`config.mk`:
```
export PLATFORM = ihp-sg13g2
export DESIGN_NAME = mem_port_arbiter
export DESIGN_NICKNAME = d
export VERILOG_FILES = /design/src/rtl/tartaruga_pkg.sv /design/src/rtl/mem_arb_pick.sv /design/src/rtl/mem_port_arbiter.sv
export SDC_FILE = /design/constraint.sdc
export NUM_CORES = 1
export LEC_CHECK = 0
export BUFFER_PORTS_ARGS = -buffer_cell sg13g2_buf_2
export CORE_MARGIN = 24
export CORE_UTILIZATION = 40
export DETAILED_ROUTE_END_ITERATION = 10
export GPL_TIMING_DRIVEN = 1
export PLACE_DENSITY_LB_ADDON = 0.1
export SYNTH_ARGS = -nofsm -noshare
export SYNTH_HDL_FRONTEND = slang
export SYNTH_SLANG_ARGS = --single-unit
```
`constraint.sdc`:
```
create_clock -name clk_i -period 2.23 [get_ports clk_i]
set_clock_uncertainty 0.05 [all_clocks]
set_input_delay 0.446 -clock clk_i [delete_from_list [all_inputs] [get_ports clk_i]]
set_output_delay 0.446 -clock clk_i [all_outputs]
set_load 0.02 [all_outputs]
```
`src/rtl/tartaruga_pkg.sv`:
```
// Shared types for the tartaruga memory-port arbiter: source ids, FSM states, bus word.
package tartaruga_pkg;

   typedef logic [31:0] bus32_t;

   typedef enum logic [1:0] {
      SRC_IF = 2'd0,
      SRC_LD = 2'd1,
      SRC_SB = 2'd2
   } mem_src_t;

   typedef enum logic [1:0] {
      IDLE      = 2'd0,
      ISSUE     = 2'd1,
      WAIT_RESP = 2'd2
   } mem_arb_state_t;

   localparam int unsigned N_SRC = 3;

   // Priority ring order SB -> LD -> IF -> SB.
   function automatic mem_src_t next_src(input mem_src_t s);
      case (s)
         SRC_SB:  next_src = SRC_LD;
         SRC_LD:  next_src = SRC_IF;
         default: next_src = SRC_SB;
      endcase
   endfunction

endpackage

```
`src/rtl/mem_arb_pick.sv`:
```
// One-hot request selector: first requester found walking the ring from i_ptr.
module mem_arb_pick
   import tartaruga_pkg::*;
(
   input  logic [N_SRC-1:0] i_req,
   input  mem_src_t         i_ptr,
   output logic [N_SRC-1:0] o_gnt
);

   mem_src_t w_cand;
   logic     w_done;

   always_comb begin
      o_gnt  = '0;
      w_done = 1'b0;
      w_cand = i_ptr;
      for (int unsigned i = 0; i < N_SRC; i++) begin
         if (!w_done && i_req[w_cand]) begin
            o_gnt[w_cand] = 1'b1;
            w_done        = 1'b1;
         end
         w_cand = next_src(w_cand);
      end
   end

endmodule

```
`src/rtl/mem_port_arbiter.sv`:
```
// Single-outstanding arbiter of fetch, load and store-drain onto one memory port.
// Define MEM_ARB_RR_EN for round-robin selection; default is fixed SB > LD > IF.
module mem_port_arbiter
   import tartaruga_pkg::*;
#(
   parameter int unsigned ADDR_W = 32,
   parameter int unsigned DATA_W = 32
) (
   input  logic                clk_i,
   input  logic                rstn_i,
   input  logic                flush_i,
   input  logic                if_req_i,
   input  logic [ADDR_W-1:0]   if_addr_i,
   output logic                if_gnt_o,
   output logic                if_rvalid_o,
   output logic [DATA_W-1:0]   if_rdata_o,
   input  logic                ld_req_i,
   input  logic [ADDR_W-1:0]   ld_addr_i,
   output logic                ld_gnt_o,
   output logic                ld_rvalid_o,
   output logic [DATA_W-1:0]   ld_rdata_o,
   input  logic                sb_req_i,
   input  logic [ADDR_W-1:0]   sb_addr_i,
   input  logic [DATA_W-1:0]   sb_wdata_i,
   input  logic [DATA_W/8-1:0] sb_be_i,
   output logic                sb_gnt_o,
   output logic                sb_done_o,
   output logic                mem_req_o,
   output logic                mem_we_o,
   output logic [ADDR_W-1:0]   mem_addr_o,
   output logic [DATA_W-1:0]   mem_wdata_o,
   output logic [DATA_W/8-1:0] mem_be_o,
   input  logic                mem_gnt_i,
   input  logic                mem_rvalid_i,
   input  logic [DATA_W-1:0]   mem_rdata_i
);

   localparam int unsigned BE_W = DATA_W / 8;

   mem_arb_state_t    r_state;
   mem_src_t          r_owner;
   logic              r_we;
   logic [ADDR_W-1:0] r_addr;
   logic [DATA_W-1:0] r_wdata;
   logic [BE_W-1:0]   r_be;
   logic              r_kill;

   logic [N_SRC-1:0]  w_req;
   logic [N_SRC-1:0]  w_pick;
   logic [N_SRC-1:0]  w_gnt;
   mem_src_t          w_ptr;
   mem_src_t          w_src;
   logic              w_we;
   logic [ADDR_W-1:0] w_addr;
   logic [DATA_W-1:0] w_wdata;
   logic [BE_W-1:0]   w_be;
   logic              w_resp;

   // A flushed fetch is not eligible in the same cycle; LD/SB still compete.
   assign w_req[SRC_IF] = if_req_i & ~flush_i;
   assign w_req[SRC_LD] = ld_req_i;
   assign w_req[SRC_SB] = sb_req_i;

`ifdef MEM_ARB_RR_EN
   mem_src_t r_ptr;

   always_ff @(posedge clk_i or negedge rstn_i) begin
      if (!rstn_i)
         r_ptr <= SRC_SB;
      else if (|w_gnt)
         r_ptr <= next_src(w_src);
   end

   assign w_ptr = r_ptr;
`else
   assign w_ptr = SRC_SB;
`endif

   mem_arb_pick u_pick (
      .i_req (w_req),
      .i_ptr (w_ptr),
      .o_gnt (w_pick)
   );

   assign w_gnt = (r_state == IDLE) ? w_pick : '0;

   always_comb begin
      w_src   = SRC_IF;
      w_we    = 1'b0;
      w_addr  = if_addr_i;
      w_wdata = '0;
      w_be    = '1;
      if (w_gnt[SRC_SB]) begin
         w_src   = SRC_SB;
         w_we    = 1'b1;
         w_addr  = sb_addr_i;
         w_wdata = sb_wdata_i;
         w_be    = sb_be_i;
      end else if (w_gnt[SRC_LD]) begin
         w_src  = SRC_LD;
         w_addr = ld_addr_i;
      end
   end

   always_ff @(posedge clk_i or negedge rstn_i) begin
      if (!rstn_i) begin
         r_state <= IDLE;
         r_owner <= SRC_IF;
         r_we    <= 1'b0;
         r_addr  <= '0;
         r_wdata <= '0;
         r_be    <= '0;
         r_kill  <= 1'b0;
      end else begin
         case (r_state)
            IDLE: begin
               r_kill <= 1'b0;
               if (|w_gnt) begin
                  r_owner <= w_src;
                  r_we    <= w_we;
                  r_addr  <= w_addr;
                  r_wdata <= w_wdata;
                  r_be    <= w_be;
                  r_state <= ISSUE;
               end
            end
            ISSUE: begin
               if (flush_i && r_owner == SRC_IF)
                  r_kill <= 1'b1;
               if (mem_gnt_i)
                  r_state <= WAIT_RESP;
            end
            WAIT_RESP: begin
               if (mem_rvalid_i) begin
                  r_kill  <= 1'b0;
                  r_state <= IDLE;
               end else if (flush_i && r_owner == SRC_IF) begin
                  r_kill <= 1'b1;
               end
            end
            default: r_state <= IDLE;
         endcase
      end
   end

   assign if_gnt_o = w_gnt[SRC_IF];
   assign ld_gnt_o = w_gnt[SRC_LD];
   assign sb_gnt_o = w_gnt[SRC_SB];

   assign mem_req_o   = (r_state == ISSUE);
   assign mem_we_o    = r_we;
   assign mem_addr_o  = r_addr;
   assign mem_wdata_o = r_wdata;
   assign mem_be_o    = r_be;

   // A flush arriving together with the response must also suppress it.
   assign w_resp      = (r_state == WAIT_RESP) && mem_rvalid_i;
   assign if_rvalid_o = w_resp && (r_owner == SRC_IF) && !r_kill && !flush_i;
   assign ld_rvalid_o = w_resp && (r_owner == SRC_LD);
   assign sb_done_o   = w_resp && (r_owner == SRC_SB);
   assign if_rdata_o  = if_rvalid_o ? mem_rdata_i : '0;
   assign ld_rdata_o  = ld_rvalid_o ? mem_rdata_i : '0;

endmodule

```
Yosys cells after proc, flatten, opt, wreduce, memory -nomap -nowiden. Cells that the tools add are included.

Input bits: 172. Output and inout bits: 140. Flip-flop bits (word level): 74.

Equality and inequality tests: 7. Reductions and logical operators: 19. Bitwise operators: 2. Multiplexer cells: 22.

Operators by type and width (count): $mux 32 (5); $mux 2 (5); $logic_and 1x1->1 (9); $mux 1 (7); $mux 3 (2); $pmux 2 s3 (1); $eq 2x1->1 const B (2); $eq 2x2->1 const B (2); $logic_not 1->1 (4); $logic_not 2->1 (2); $mux 4 (1); $ne 2x1->1 const B (2); $pmux 1 s3 (1); $reduce_and 3->1 (1); $reduce_bool 3->1 (1); $reduce_or 3->1 (1); $ne 2x2->1 const B (1); $reduce_and 2->1 (1); $and 1x1->1 (1); $not 1->1 (1).

Depth between registers and ports, before layout. Gate-level depths: netlist of the first run.

Word-level depth: 11. Gate-level depth with buffers: 8. Mapped depth without buffers: 4.

By module. From an unflattened synthesis of the first run, not the netlist that was laid out.

Cells, all modules: 458. Area, all modules: 7082.0 um^2.

By module, submodules not included: mem_port_arbiter (cells each 447, instances 1, area an instance 6989.5 um^2); mem_arb_pick (cells each 11, instances 1, area an instance 92.5 um^2).

Worst setup path after synthesis of the first run. Ideal clock, no wire load.

Kind: input to output. From: input mem_rvalid_i. To: output if_rdata_o[22]. Stages: 4. Setup slack: 0.518 ns. Data arrival time: 1.216 ns. Cell sequence: nand3b_1 > nor4_2 > buf_8 > and2_1.

Word-level cells in the longest chain between the ends: 5.

RTL lines: from (decl) (line mem_port_arbiter.sv:34) `input logic mem_rvalid_i,`; $logic_and 1x1->1 (line mem_port_arbiter.sv:157) `assign w_resp = (r_state == WAIT_RESP) && mem_rvalid_i;`; $logic_and 1x1->1 (3 in series) (line mem_port_arbiter.sv:158) `assign if_rvalid_o = w_resp && (r_owner == SRC_IF) && !r_kill && !flush_i;`; net if_rvalid_o (line mem_port_arbiter.sv:15) `output logic if_rvalid_o,`; $mux 32 (line mem_port_arbiter.sv:161) `assign if_rdata_o = if_rvalid_o ? mem_rdata_i : '0;`; to (decl) (line mem_port_arbiter.sv:16) `output logic [DATA_W-1:0] if_rdata_o,`.

The timed path passes the listed nets, and every way through them passes these cells.

Final worst setup path of the first run.
From: register r_state[1]. To: output if_rdata_o[25].

Word-level cells in the longest chain between the ends: 6.

RTL lines: from (decl) (line mem_port_arbiter.sv:40) `mem_arb_state_t r_state;`; from (signal assigned) (line mem_port_arbiter.sv:107) `r_state <= IDLE;`; from (signal assigned) (line mem_port_arbiter.sv:124) `r_state <= ISSUE;`; from (signal assigned) (line mem_port_arbiter.sv:131) `r_state <= WAIT_RESP;`; $eq 2x2->1 (line mem_port_arbiter.sv:157); $logic_and 1x1->1 (line mem_port_arbiter.sv:157); $logic_and 1x1->1 (3 in series) (line mem_port_arbiter.sv:158); $mux 32 (line mem_port_arbiter.sv:161).

Every way passes these cells.

==> results of run 1 <==
[cell type report]
type | count | area, um^2
Multi-Input combinational cell | 322 | 2960
Inverter | 45 | 245
Clock buffer | 17 | 392
Timing Repair Buffer | 372 | 3280
Clock inverter | 7 | 38.1
Fill cell | 952 | 6660
Sequential cell | 73 | 3580
[logic make-up (layout without fill, tap and decap cells)]
logic type      after synthesis  count (layout)  synth area share
compound gates              141             141             0.190
buf+inv                      83             441            0.0874
flops                        73              73             0.499
simple gates                181             181             0.224
[worst reg2reg max path, stage by stage, from the launching register on]
cell and delay [ps]:
dfrbpq_1 250, or2_2 160, buf_1 190, buf_1 190, buf_1 180, a21oi_1 80, o21ai_1 100
[cells in the final DEF, fill, tap and decap left out, drive strengths merged]
cell type	netlist	layout
buf	38	389
dfrbpq	73	73
and2	66	66
nand2b	66	66
o21ai	65	65
inv	45	52
a22oi	38	38
a21oi	36	36
nand2	33	33
nor2	6	6
nor2b	3	3
a21o	2	2
nor3	2	2
or2	2	2
nor4	2	2
nand3b	1	1
[report_power, final]
group	switching (mW)	total [mW]	internal (mW)
Clock	0.360	0.910	0.549
Sequential	0.217	2.91	2.69
Combinational	1.37	2.17	0.802
[layer usage]
metal / vias up / global-route usage / part of all wire
Metal5: - / 0 / 0
Metal4: 0 / 0 / 0.017
Metal3: 67 / 0.157 / 0.46
Metal2: 2034 / 0.240 / 0.52
Metal1: 2332 / - / -
[state kept, by name, summed over array words and instances, names as in the netlist]
name / cells
mem_be_o: 4
mem_wdata_o: 32
r_owner: 2
r_state: 2
r_kill: 1
mem_addr_o: 32
[final timing paths]
kind | from | endpoint | slack, ps | cells after the start
setup / recovery | r_state[1]$_DFFE_PN0P_ | if_rdata_o[25] | 190 | 6
hold / removal | mem_addr_o[27]$_DFFE_PN0P_ | mem_addr_o[27]$_DFFE_PN0P_ | 230 | 2
setup reg to reg | r_state[1]$_DFFE_PN0P_ | mem_addr_o[4]$_DFFE_PN0P_ | 910 | 6
hold reg to reg | mem_addr_o[27]$_DFFE_PN0P_ | mem_addr_o[27]$_DFFE_PN0P_ | 230 | 2
max in group asynchronous | rstn_i | mem_wdata_o[0]$_DFFE_PN0P_ | 1280 | 3
min in group asynchronous | rstn_i | mem_addr_o[13]$_DFFE_PN0P_ | 320 | 1
[per-stage QoR]
stage	cells	total power [mW]
final	836	5.99
after global routing	836	6.35
after CTS	836	6.04
after detailed placement	812	5.13
after global placement	810	5.08
after floorplan	478	4.16
==> impl_results.md, run 1 <==
* Synth top area cells: dfrbpq_1 50%, and2_1 8.4%, nand2b_1 8.4%, o21ai_1 8.2%, a22oi_1 5.8%
* Initial Utilization at 0.418
* Clock Root Buffer: buf_4
* Slowest cell on crit path: dfrbpq_1
* Final worst slack at 186 ps
* Post-synth top flop: dfrbpq_1
* Max-slew headroom at 0.831
* Final period util at 0.917
* Final setup viols at 0
* Max Freq at 489 MHz
* Setup TNS at 0 ps
* CP delay by family, top: simple AND/OR/NAND/NOR gates
* CTS resizes at 0
* Post-placement setup slack at 282 ps
* Worst setup SP type: register
* Postcts setup bufs at 0
* Latest clock arrival within the worst-skew pair at 330 ps
* Most frequent cells after synthesis: 73 x dfrbpq_1, 66 x and2_1, 66 x nand2b_1
* CP Capture Type: output port
* Max Cap Violations at 0
* Vias at 4433
* Max clock buf depth at 2
* Metal3 wire length at 11400 um
* Post-synthesis cell count at 478
* VDD IR max at 7610 uV
* Slowest stage delay, CP at 250 ps
* Syn_nets at 650
* Max-slew violations at 0
* Max-fanout violation count at 1
* #FFs+latches synth at 73
* Gpl congestion at 0.637
* Die Area at 33100 um^2
* TAP cells at 0
* CTS H-tree depth at 4
* P per Cell Area at 571 nW/um^2
* GRT Overall Usage at 0.0970
* # DRC at 0
* Initial antenna violation count at 0
* Status: complete, but fails checks
* Critical Path, Cell by Cell: nand3b_1 > nor4_2 > buf_1 > buf_1 > and2_1 > buf_2
* Failing checks: max-fanout violations
* Largest net degree at the start of global routing at 17
* Yosys synthesis warning count at 1
* Wirelength, routed at 24600 um
* Final hold viol count at 0
* Leakage power at 486 nW
* Average cell area after synthesis at 15.0 um^2
* Layout Utilization at 0.612
* Metal4 WL at 410 um
* Arrival @ worst endpoint at 1550 ps
* Inserted Clock Buffers at 17
* Core ar. at 17100 um^2
* GRT Residual Overflow at 0
* Final Cell Area at 10500 um^2
* Hold crit path type: reg -> reg
* Antenna Cells at 0
* Port Buf Inserts at 311
* Largest fanout on the critical path at 8
* Cell variety after synth at 23
* Die extent in y at 182 um
* Most frequent cell after synthesis: dfrbpq_1
* RSZ-0062 raised after global routing: no
* Final hold slack at 233 ps
* CTS tree: built
* Reg clk slew, reported paths at 30 ps
* Share of cells above drive strength 1 at 0.404
* Buf/Inv on CP at 3
* Vias per inst at 5.30
* CTS Hold Bufs at 0
* Seq/Total Area, Yosys at 0.499
* Setup CP Type: reg -> out
* I/O pins at 312
* Final worst path period need at 2040 ps
* Area added between synthesis and finish at 46.4%
* Die width at 182 um
* Vias in the first global route at 4544
* Dpl cell area at 10100 um^2
* Post-synth top area share at 0.499
* DR iter-0 viols at 210
* Final net count at 1003
* DR WL/cell at 29.4 um
* Post-DRT Antenna Nets at 0
* Worst-Margin Slew at 425 ps
* Critical path required time at 1730 ps
* Cell mode on critical path: buf_1
* Metal2 WL at 12800 um
* First-pass GRT wire length at 35300 um
* CTS Sinks at 73
* Pre-antenna DRT Iters at 4
* HPWL after DPL at 21300 um
* Placement row count at 34
* Synth area leader: dfrbpq_1
* Syn Std Cell Area at 7170 um^2
Note: power is estimated with default switching activity, not from simulation.
==> inputs of run 2 (changes only) <==
--- a/config.mk
+++ b/config.mk
@@ -10,6 +10,7 @@
 export CORE_UTILIZATION = 40
 export DETAILED_ROUTE_END_ITERATION = 10
 export GPL_TIMING_DRIVEN = 1
+export MAX_ROUTING_LAYER = Metal4
 export PLACE_DENSITY_LB_ADDON = 0.1
 export SYNTH_ARGS = -nofsm -noshare
 export SYNTH_HDL_FRONTEND = slang
==> impl_results.md, run 2 (same netlist as run 1, synthesis figures left out) <==
* Switching power at 1.93 mW (-0.63%)
* Final net count at 1003 (unchanged)
* Combinational group share of total power at 0.361 (about the same)
* Setup CP Type: reg -> out
* Power share of the clock group at 0.152 (about the same)
* Cell Int Power at 4.04 mW (about the same)
* Final period util at 0.918 (about the same)
* Commonest cells after routing, fill and taps aside: 315 x buf_2, 73 x dfrbpq_1, 66 x and2_1, 66 x nand2b_1, 65 x o21ai_1
* CTS resizes at 0 (unchanged)
* CTS Hold Bufs at 0 (unchanged)
* Share of cells above drive strength 1 at 0.404 (unchanged)
* Status: complete, but fails checks
* P per Cell Area at 570 nW/um^2 (-0.21%)
* Area added between synthesis and finish at 46.4% (unchanged)
* Slowest cell on crit path: dfrbpq_1
* Inserted Clock Buffers at 17 (unchanged)
* Final hold viol count at 0 (unchanged)
* Layout Utilization at 0.612 (unchanged)
* Core ar. at 17100 um^2 (unchanged)
* GRT Residual Overflow at 0 (unchanged)
* Cell mode on critical path: buf_1
* Max clock buf depth at 2 (unchanged)
* CTS tree: built
* Initial Utilization at 0.418 (unchanged)
* Postcts setup bufs at 0 (unchanged)
* Pre-antenna DRT Iters at 4 (unchanged)
* Vias per inst at 5.26 (-0.79%)
* CP delay by family, top: simple AND/OR/NAND/NOR gates
* Worst setup SP type: register
* Final setup viols at 0 (unchanged)
* Switch share at 0.323 (-0.00137)
* Failing checks: max-fanout violations
* RSZ-0062 raised after global routing: no
* VDD IR max at 7590 uV (-0.31%)
* Seq pwr share at 0.487 (about the same)
* CP Capture Type: output port
* Vias in the first global route at 4588 (+0.97%)
* Critical path required time at 1730 ps (about the same)
* Setup TNS at 0 ps (unchanged)
* Metal4 WL at 572 um (+40%)
* Largest fanout on the critical path at 8 (unchanged)
* Wirelength, routed at 24600 um (about the same)
* Final worst path period need at 2050 ps (+1.91 ps)
* Die Area at 33100 um^2 (unchanged)
* Buf/Inv on CP at 3 (unchanged)
* Metal3 wire length at 11400 um (-0.24%)
* Max Freq at 489 MHz (about the same)
* # DRC at 0 (unchanged)
* Latest clock arrival within the worst-skew pair at 330 ps (about the same)
* Largest net degree at the start of global routing at 17 (unchanged)
* Gpl congestion at 0.804 (+26%)
* GRT Overall Usage at 0.134 (+0.0373)
* Placed Cells at 812 (unchanged)
* Max-slew violations at 0 (unchanged)
* Arrival @ worst endpoint at 1550 ps (about the same)
* CTS H-tree depth at 4 (unchanged)
* Die width at 182 um (unchanged)
* First-pass GRT wire length at 35300 um (-0.12%)
* Leakage power at 486 nW (unchanged)
* Metal2 WL at 12600 um (-0.97%)
* Port Buf Inserts at 311 (unchanged)
* Post-DRT Antenna Nets at 0 (unchanged)
* Critical Path, Cell by Cell: nand3b_1 > nor4_2 > buf_1 > buf_1 > and2_1 > buf_2
* Vias at 4398 (-0.79%)
* DR WL/cell at 29.4 um (about the same)
* Cell Count, Final, Fillers Out at 836 (unchanged)
* Slowest stage delay, CP at 250 ps (about the same)
* Clock Root Buffer: buf_4
* CTS Sinks at 73 (unchanged)
* Fill cells at 952 (unchanged)
* Total power at 5.98 mW (-0.21%)
* Most common cell after layout, fill and taps aside: buf_2
* TAP cells at 0 (unchanged)
* Hold crit path type: reg -> reg
* HPWL after DPL at 21300 um (unchanged)
* I/O pins at 312 (unchanged)
* Max Cap Violations at 0 (unchanged)
* Antenna Cells at 0 (unchanged)
* Reg clk slew, reported paths at 30 ps (about the same)
* DR top layer: Metal4
* Initial antenna violation count at 0 (unchanged)
* Worst-Margin Slew at 412 ps (-12.6 ps)
* Die extent in y at 182 um (unchanged)
* DR iter-0 viols at 192 (-8.6%)
* Placement row count at 34 (unchanged)
* Max-fanout violation count at 1 (unchanged)
* Max-slew headroom at 0.836 (+0.00501)
==> run 2: cell counts in the layout (fill, tap and decap cells not counted) <==
No cell type changed its count.
==> run 2: area by class of cell <==
type / instances / area, um^2 / share of cell area
inverters: 45 / 245 / 0.0233
flip-flops and latches: 73 / 3580 / 0.341
clock buffers: 17 / 392 / 0.0374
clock inverters: 7 / 38.1 / 0.00363
multi-input cells: 322 / 2960 / 0.282
repair buffers: 372 / 3280 / 0.312
==> run 2: final timing paths <==
check	startpoint	to	slack [ps]	depth (start not counted)
setup / recovery	r_state[1]$_DFFE_PN0P_	if_rdata_o[30]	180	6
hold / removal	mem_addr_o[21]$_DFFE_PN0P_	mem_addr_o[21]$_DFFE_PN0P_	230	2
setup reg to reg	r_state[1]$_DFFE_PN0P_	mem_addr_o[2]$_DFFE_PN0P_	900	6
hold reg to reg	mem_addr_o[21]$_DFFE_PN0P_	mem_addr_o[21]$_DFFE_PN0P_	230	2
max in group asynchronous	rstn_i	r_kill$_DFFE_PN0P_	1280	3
min in group asynchronous	rstn_i	mem_addr_o[13]$_DFFE_PN0P_	320	1
==> run 2: metrics by stage <==
| step | setup WS [ps] | hold slack, ps | cell area [um^2] |
|---|---|---|---|
| detailed placement | 282 | 226 | 10100 |
| global route | 41.5 | 216 | 10500 |
| floorplan | 518 | 226 | 7170 |
| global placement | 344 | 222 | 10000 |
| CTS | 171 | 227 | 10500 |
| finish | 184 | 234 | 10500 |
==> run 2: power groups by stage <==
stage	clock network (mW)	logic, mW	registers (mW)
floorplan	0	0.922	3.23
global placement	0	2.16	2.91
detailed placement	0	2.20	2.93
CTS	0.929	2.20	2.92
global route	0.984	2.40	2.96
finish	0.908	2.16	2.91
==> run 2: worst register-to-register path: stages (launching register included) <==
cell	delay, ps
dfrbpq_1	250
or2_2	170
buf_1	190
buf_1	190
buf_1	180
a21oi_1	70
o21ai_1	100
==> run 2: layer usage <==
layer / track usage / up-vias
Metal4: 0 / 0
Metal1: - / 2329
Metal5: - / -
Metal2: 0.240 / 1998
Metal3: 0.156 / 71
==> inputs of run 3 (changes only) <==
--- a/config.mk
+++ b/config.mk
@@ -5,9 +5,10 @@
 export SDC_FILE = /design/constraint.sdc
 export NUM_CORES = 1
 export LEC_CHECK = 0
+export ABC_CLOCK_PERIOD_IN_PS = 2230
 export BUFFER_PORTS_ARGS = -buffer_cell sg13g2_buf_2
 export CORE_MARGIN = 24
-export CORE_UTILIZATION = 40
+export CORE_UTILIZATION = 47
 export DETAILED_ROUTE_END_ITERATION = 10
 export GPL_TIMING_DRIVEN = 1
 export MAX_ROUTING_LAYER = Metal4
==> impl_results.md, run 3 (same netlist as run 1, synthesis figures left out) <==
* DR iter-0 viols at 274 (+43%)
* Seq. cell area at 3580 um^2 (unchanged)
* Setup CP Type: reg -> out
* Area added between synthesis and finish at 47.3%
* CTS Hold Bufs at 0 (unchanged)
* Max-fanout violation count at 1 (unchanged)
* CTS Sinks at 73 (unchanged)
* Seq pwr share at 0.486 (about the same)
* Die Area at 29400 um^2 (-11%)
* First-pass GRT wire length at 34800 um (-1.2%)
* Vias in the first global route at 4668 (+1.7%)
* Cell mode on critical path: buf_2
* Commonest cells after routing, fill and taps aside: 316 x buf_2, 73 x dfrbpq_1, 66 x and2_1, 66 x nand2b_1
* Arrival @ worst endpoint at 1540 ps (about the same)
* Final period util at 0.912 (-0.00516)
* Post-DRT Antenna Nets at 0 (unchanged)
* Wirelength, routed at 24700 um (+0.55%)
* Critical path required time at 1730 ps (about the same)
* Gpl congestion at 0.788 (-2.0%)
* Fill cells at 768 (-19%)
* Latest clock arrival within the worst-skew pair at 330 ps (about the same)
* CTS tree: built
* Die width at 171 um (-5.7%)
* Inserted Clock Buffers at 17 (unchanged)
* Dpl cell area at 10100 um^2 (+0.59%)
* Max Freq at 491 MHz (+0.57%)
* Slowest cell on crit path: dfrbpq_1
* Total power at 6.01 mW (+0.55%)
* Placement row count at 32 (-5.9%)
* CP Capture Type: output port
* Min-Delay Path Depth at 2 (unchanged)
* Die extent in y at 171 um (-5.7%)
* Antenna Cells at 0 (unchanged)
* I/O pins at 312 (unchanged)
* RSZ-0062 raised after global routing: no
* DR WL/cell at 29.2 um (-0.52%)
* Reg clk slew, reported paths at 30 ps (about the same)
* Most common cell after layout, fill and taps aside: buf_2
* Buf/Inv on CP at 3 (unchanged)
* Final setup viols at 0 (unchanged)
* Final hold viol count at 0 (unchanged)
* HPWL after DPL at 21400 um (+0.67%)
* Core ar. at 14900 um^2 (-13%)
* Worst setup SP type: register
* Port Buf Inserts at 311 (unchanged)
* Placed Cells at 821 (+1.1%)
* Failing checks: max-fanout violations
* Vias at 4505 (+2.4%)
* Share of cells above drive strength 1 at 0.400 (-0.00431)
* VDD IR max at 8620 uV (+14%)
* P per Cell Area at 569 nW/um^2 (about the same)
* Vias per inst at 5.33 (+1.3%)
* Switch share at 0.325 (+0.00183)
* Leakage power at 344 nW (-29%)
* GRT Overall Usage at 0.150 (+0.0154)
* Final Cell Area at 10600 um^2 (+0.57%)
* Clock Root Buffer: buf_4
* Slowest stage delay, CP at 250 ps (about the same)
* TAP cells at 0 (unchanged)
* Max-slew headroom at 0.851 (+0.0153)
* Status: complete, but fails checks
* Crit path depth at 6 (unchanged)
* # DRC at 0 (unchanged)
* Switching power at 1.95 mW (+1.1%)
* Initial antenna violation count at 0 (unchanged)
* Final net count at 1012 (+0.90%)
* Critical Path, Cell by Cell: nand3b_1 > nor4_2 > buf_2 > buf_1 > and2_1 > buf_2
* Setup TNS at 0 ps (unchanged)
* Power share of the clock group at 0.149 (-0.003)
* Final worst path period need at 2030 ps (-11.5 ps)
* Largest net degree at the start of global routing at 17 (unchanged)
* Cell Int Power at 4.05 mW (+0.28%)
* Worst R2R Path Depth at 7 (+1)
* Cell Count, Final, Fillers Out at 845 (+1.1%)
* Pre-antenna DRT Iters at 4 (unchanged)
* Max Cap Violations at 0 (unchanged)
* Post-placement setup slack at 281 ps (-0.476 ps)
* Max-slew violations at 0 (unchanged)
* Worst-Margin Slew at 374 ps (-38.3 ps)
* CTS H-tree depth at 4 (unchanged)
* Hold crit path type: reg -> reg
* Initial Utilization at 0.480 (+0.0624)
* GRT Residual Overflow at 0 (unchanged)
* Largest fanout on the critical path at 8 (unchanged)
* Combinational group share of total power at 0.365 (+0.004)
* Footprint of the multi-input gates at 2960 um^2 (unchanged)
* Final worst slack at 195 ps (+11.5 ps)
* Max clock buf depth at 2 (unchanged)
* CP delay by family, top: simple AND/OR/NAND/NOR gates
[run 3: power groups by stage]
stage / Clock (mW) / Sequential, mW / Combinational (mW)
2_1_floorplan: 0 / 3.23 / 0.922
5_1_grt: 0.965 / 2.97 / 2.42
4_1_cts: 0.916 / 2.92 / 2.22
3_5_place_dp: 0 / 2.93 / 2.20
6_report: 0.896 / 2.92 / 2.19
3_3_place_gp: 0 / 2.91 / 2.17
[run 3: path summary, 6_finish.rpt]
kind,from,to,slack (ps)
setup reg to reg,r_state[1]$_DFFE_PN0P_,mem_addr_o[5]$_DFFE_PN0P_,770
hold / removal,mem_addr_o[25]$_DFFE_PN0P_,mem_addr_o[25]$_DFFE_PN0P_,230
setup / recovery,r_state[1]$_DFFE_PN0P_,if_rdata_o[15],200
min in group asynchronous,rstn_i,mem_wdata_o[6]$_DFFE_PN0P_,280
max in group asynchronous,rstn_i,mem_addr_o[9]$_DFFE_PN0P_,1310
hold reg to reg,mem_addr_o[25]$_DFFE_PN0P_,mem_addr_o[25]$_DFFE_PN0P_,230
[run 3: routing by layer]
layer,routed length [um],global-route usage,vias up
Metal5,0,-,-
Metal2,13300,0.273,2053
Metal3,10800,0.170,101
Metal1,-,-,2351
Metal4,580,0,0
[run 3: layout make-up]
cell class / count / area share
clock inverter: 7 / 0.00361
clock buffer: 17 / 0.0371
multi-input combinational: 322 / 0.281
inverter: 45 / 0.0232
timing repair buffer: 381 / 0.316
sequential: 73 / 0.339
[run 3: what timing repair did]
action / 4_1_cts / 5_1_grt
endpoints found under the setup margin: 0 / 6
gates resized for setup: 0 / 0
setup buffers: 0 / 0
hold endpoints to repair: 0 / 0
[run 3: tightest hold or removal path: stages (launching register included)]
cell and delay [ps]:
dfrbpq_1 180, nand2_1 40, o21ai_1 40
[run 3: per-stage QoR]
step                      utilization  hold WS (ps)
after floorplan                     -           226
after global placement          0.678           222
after detailed placement        0.678           228
after CTS                       0.707           234
after global routing            0.707           226
final                           0.707           234
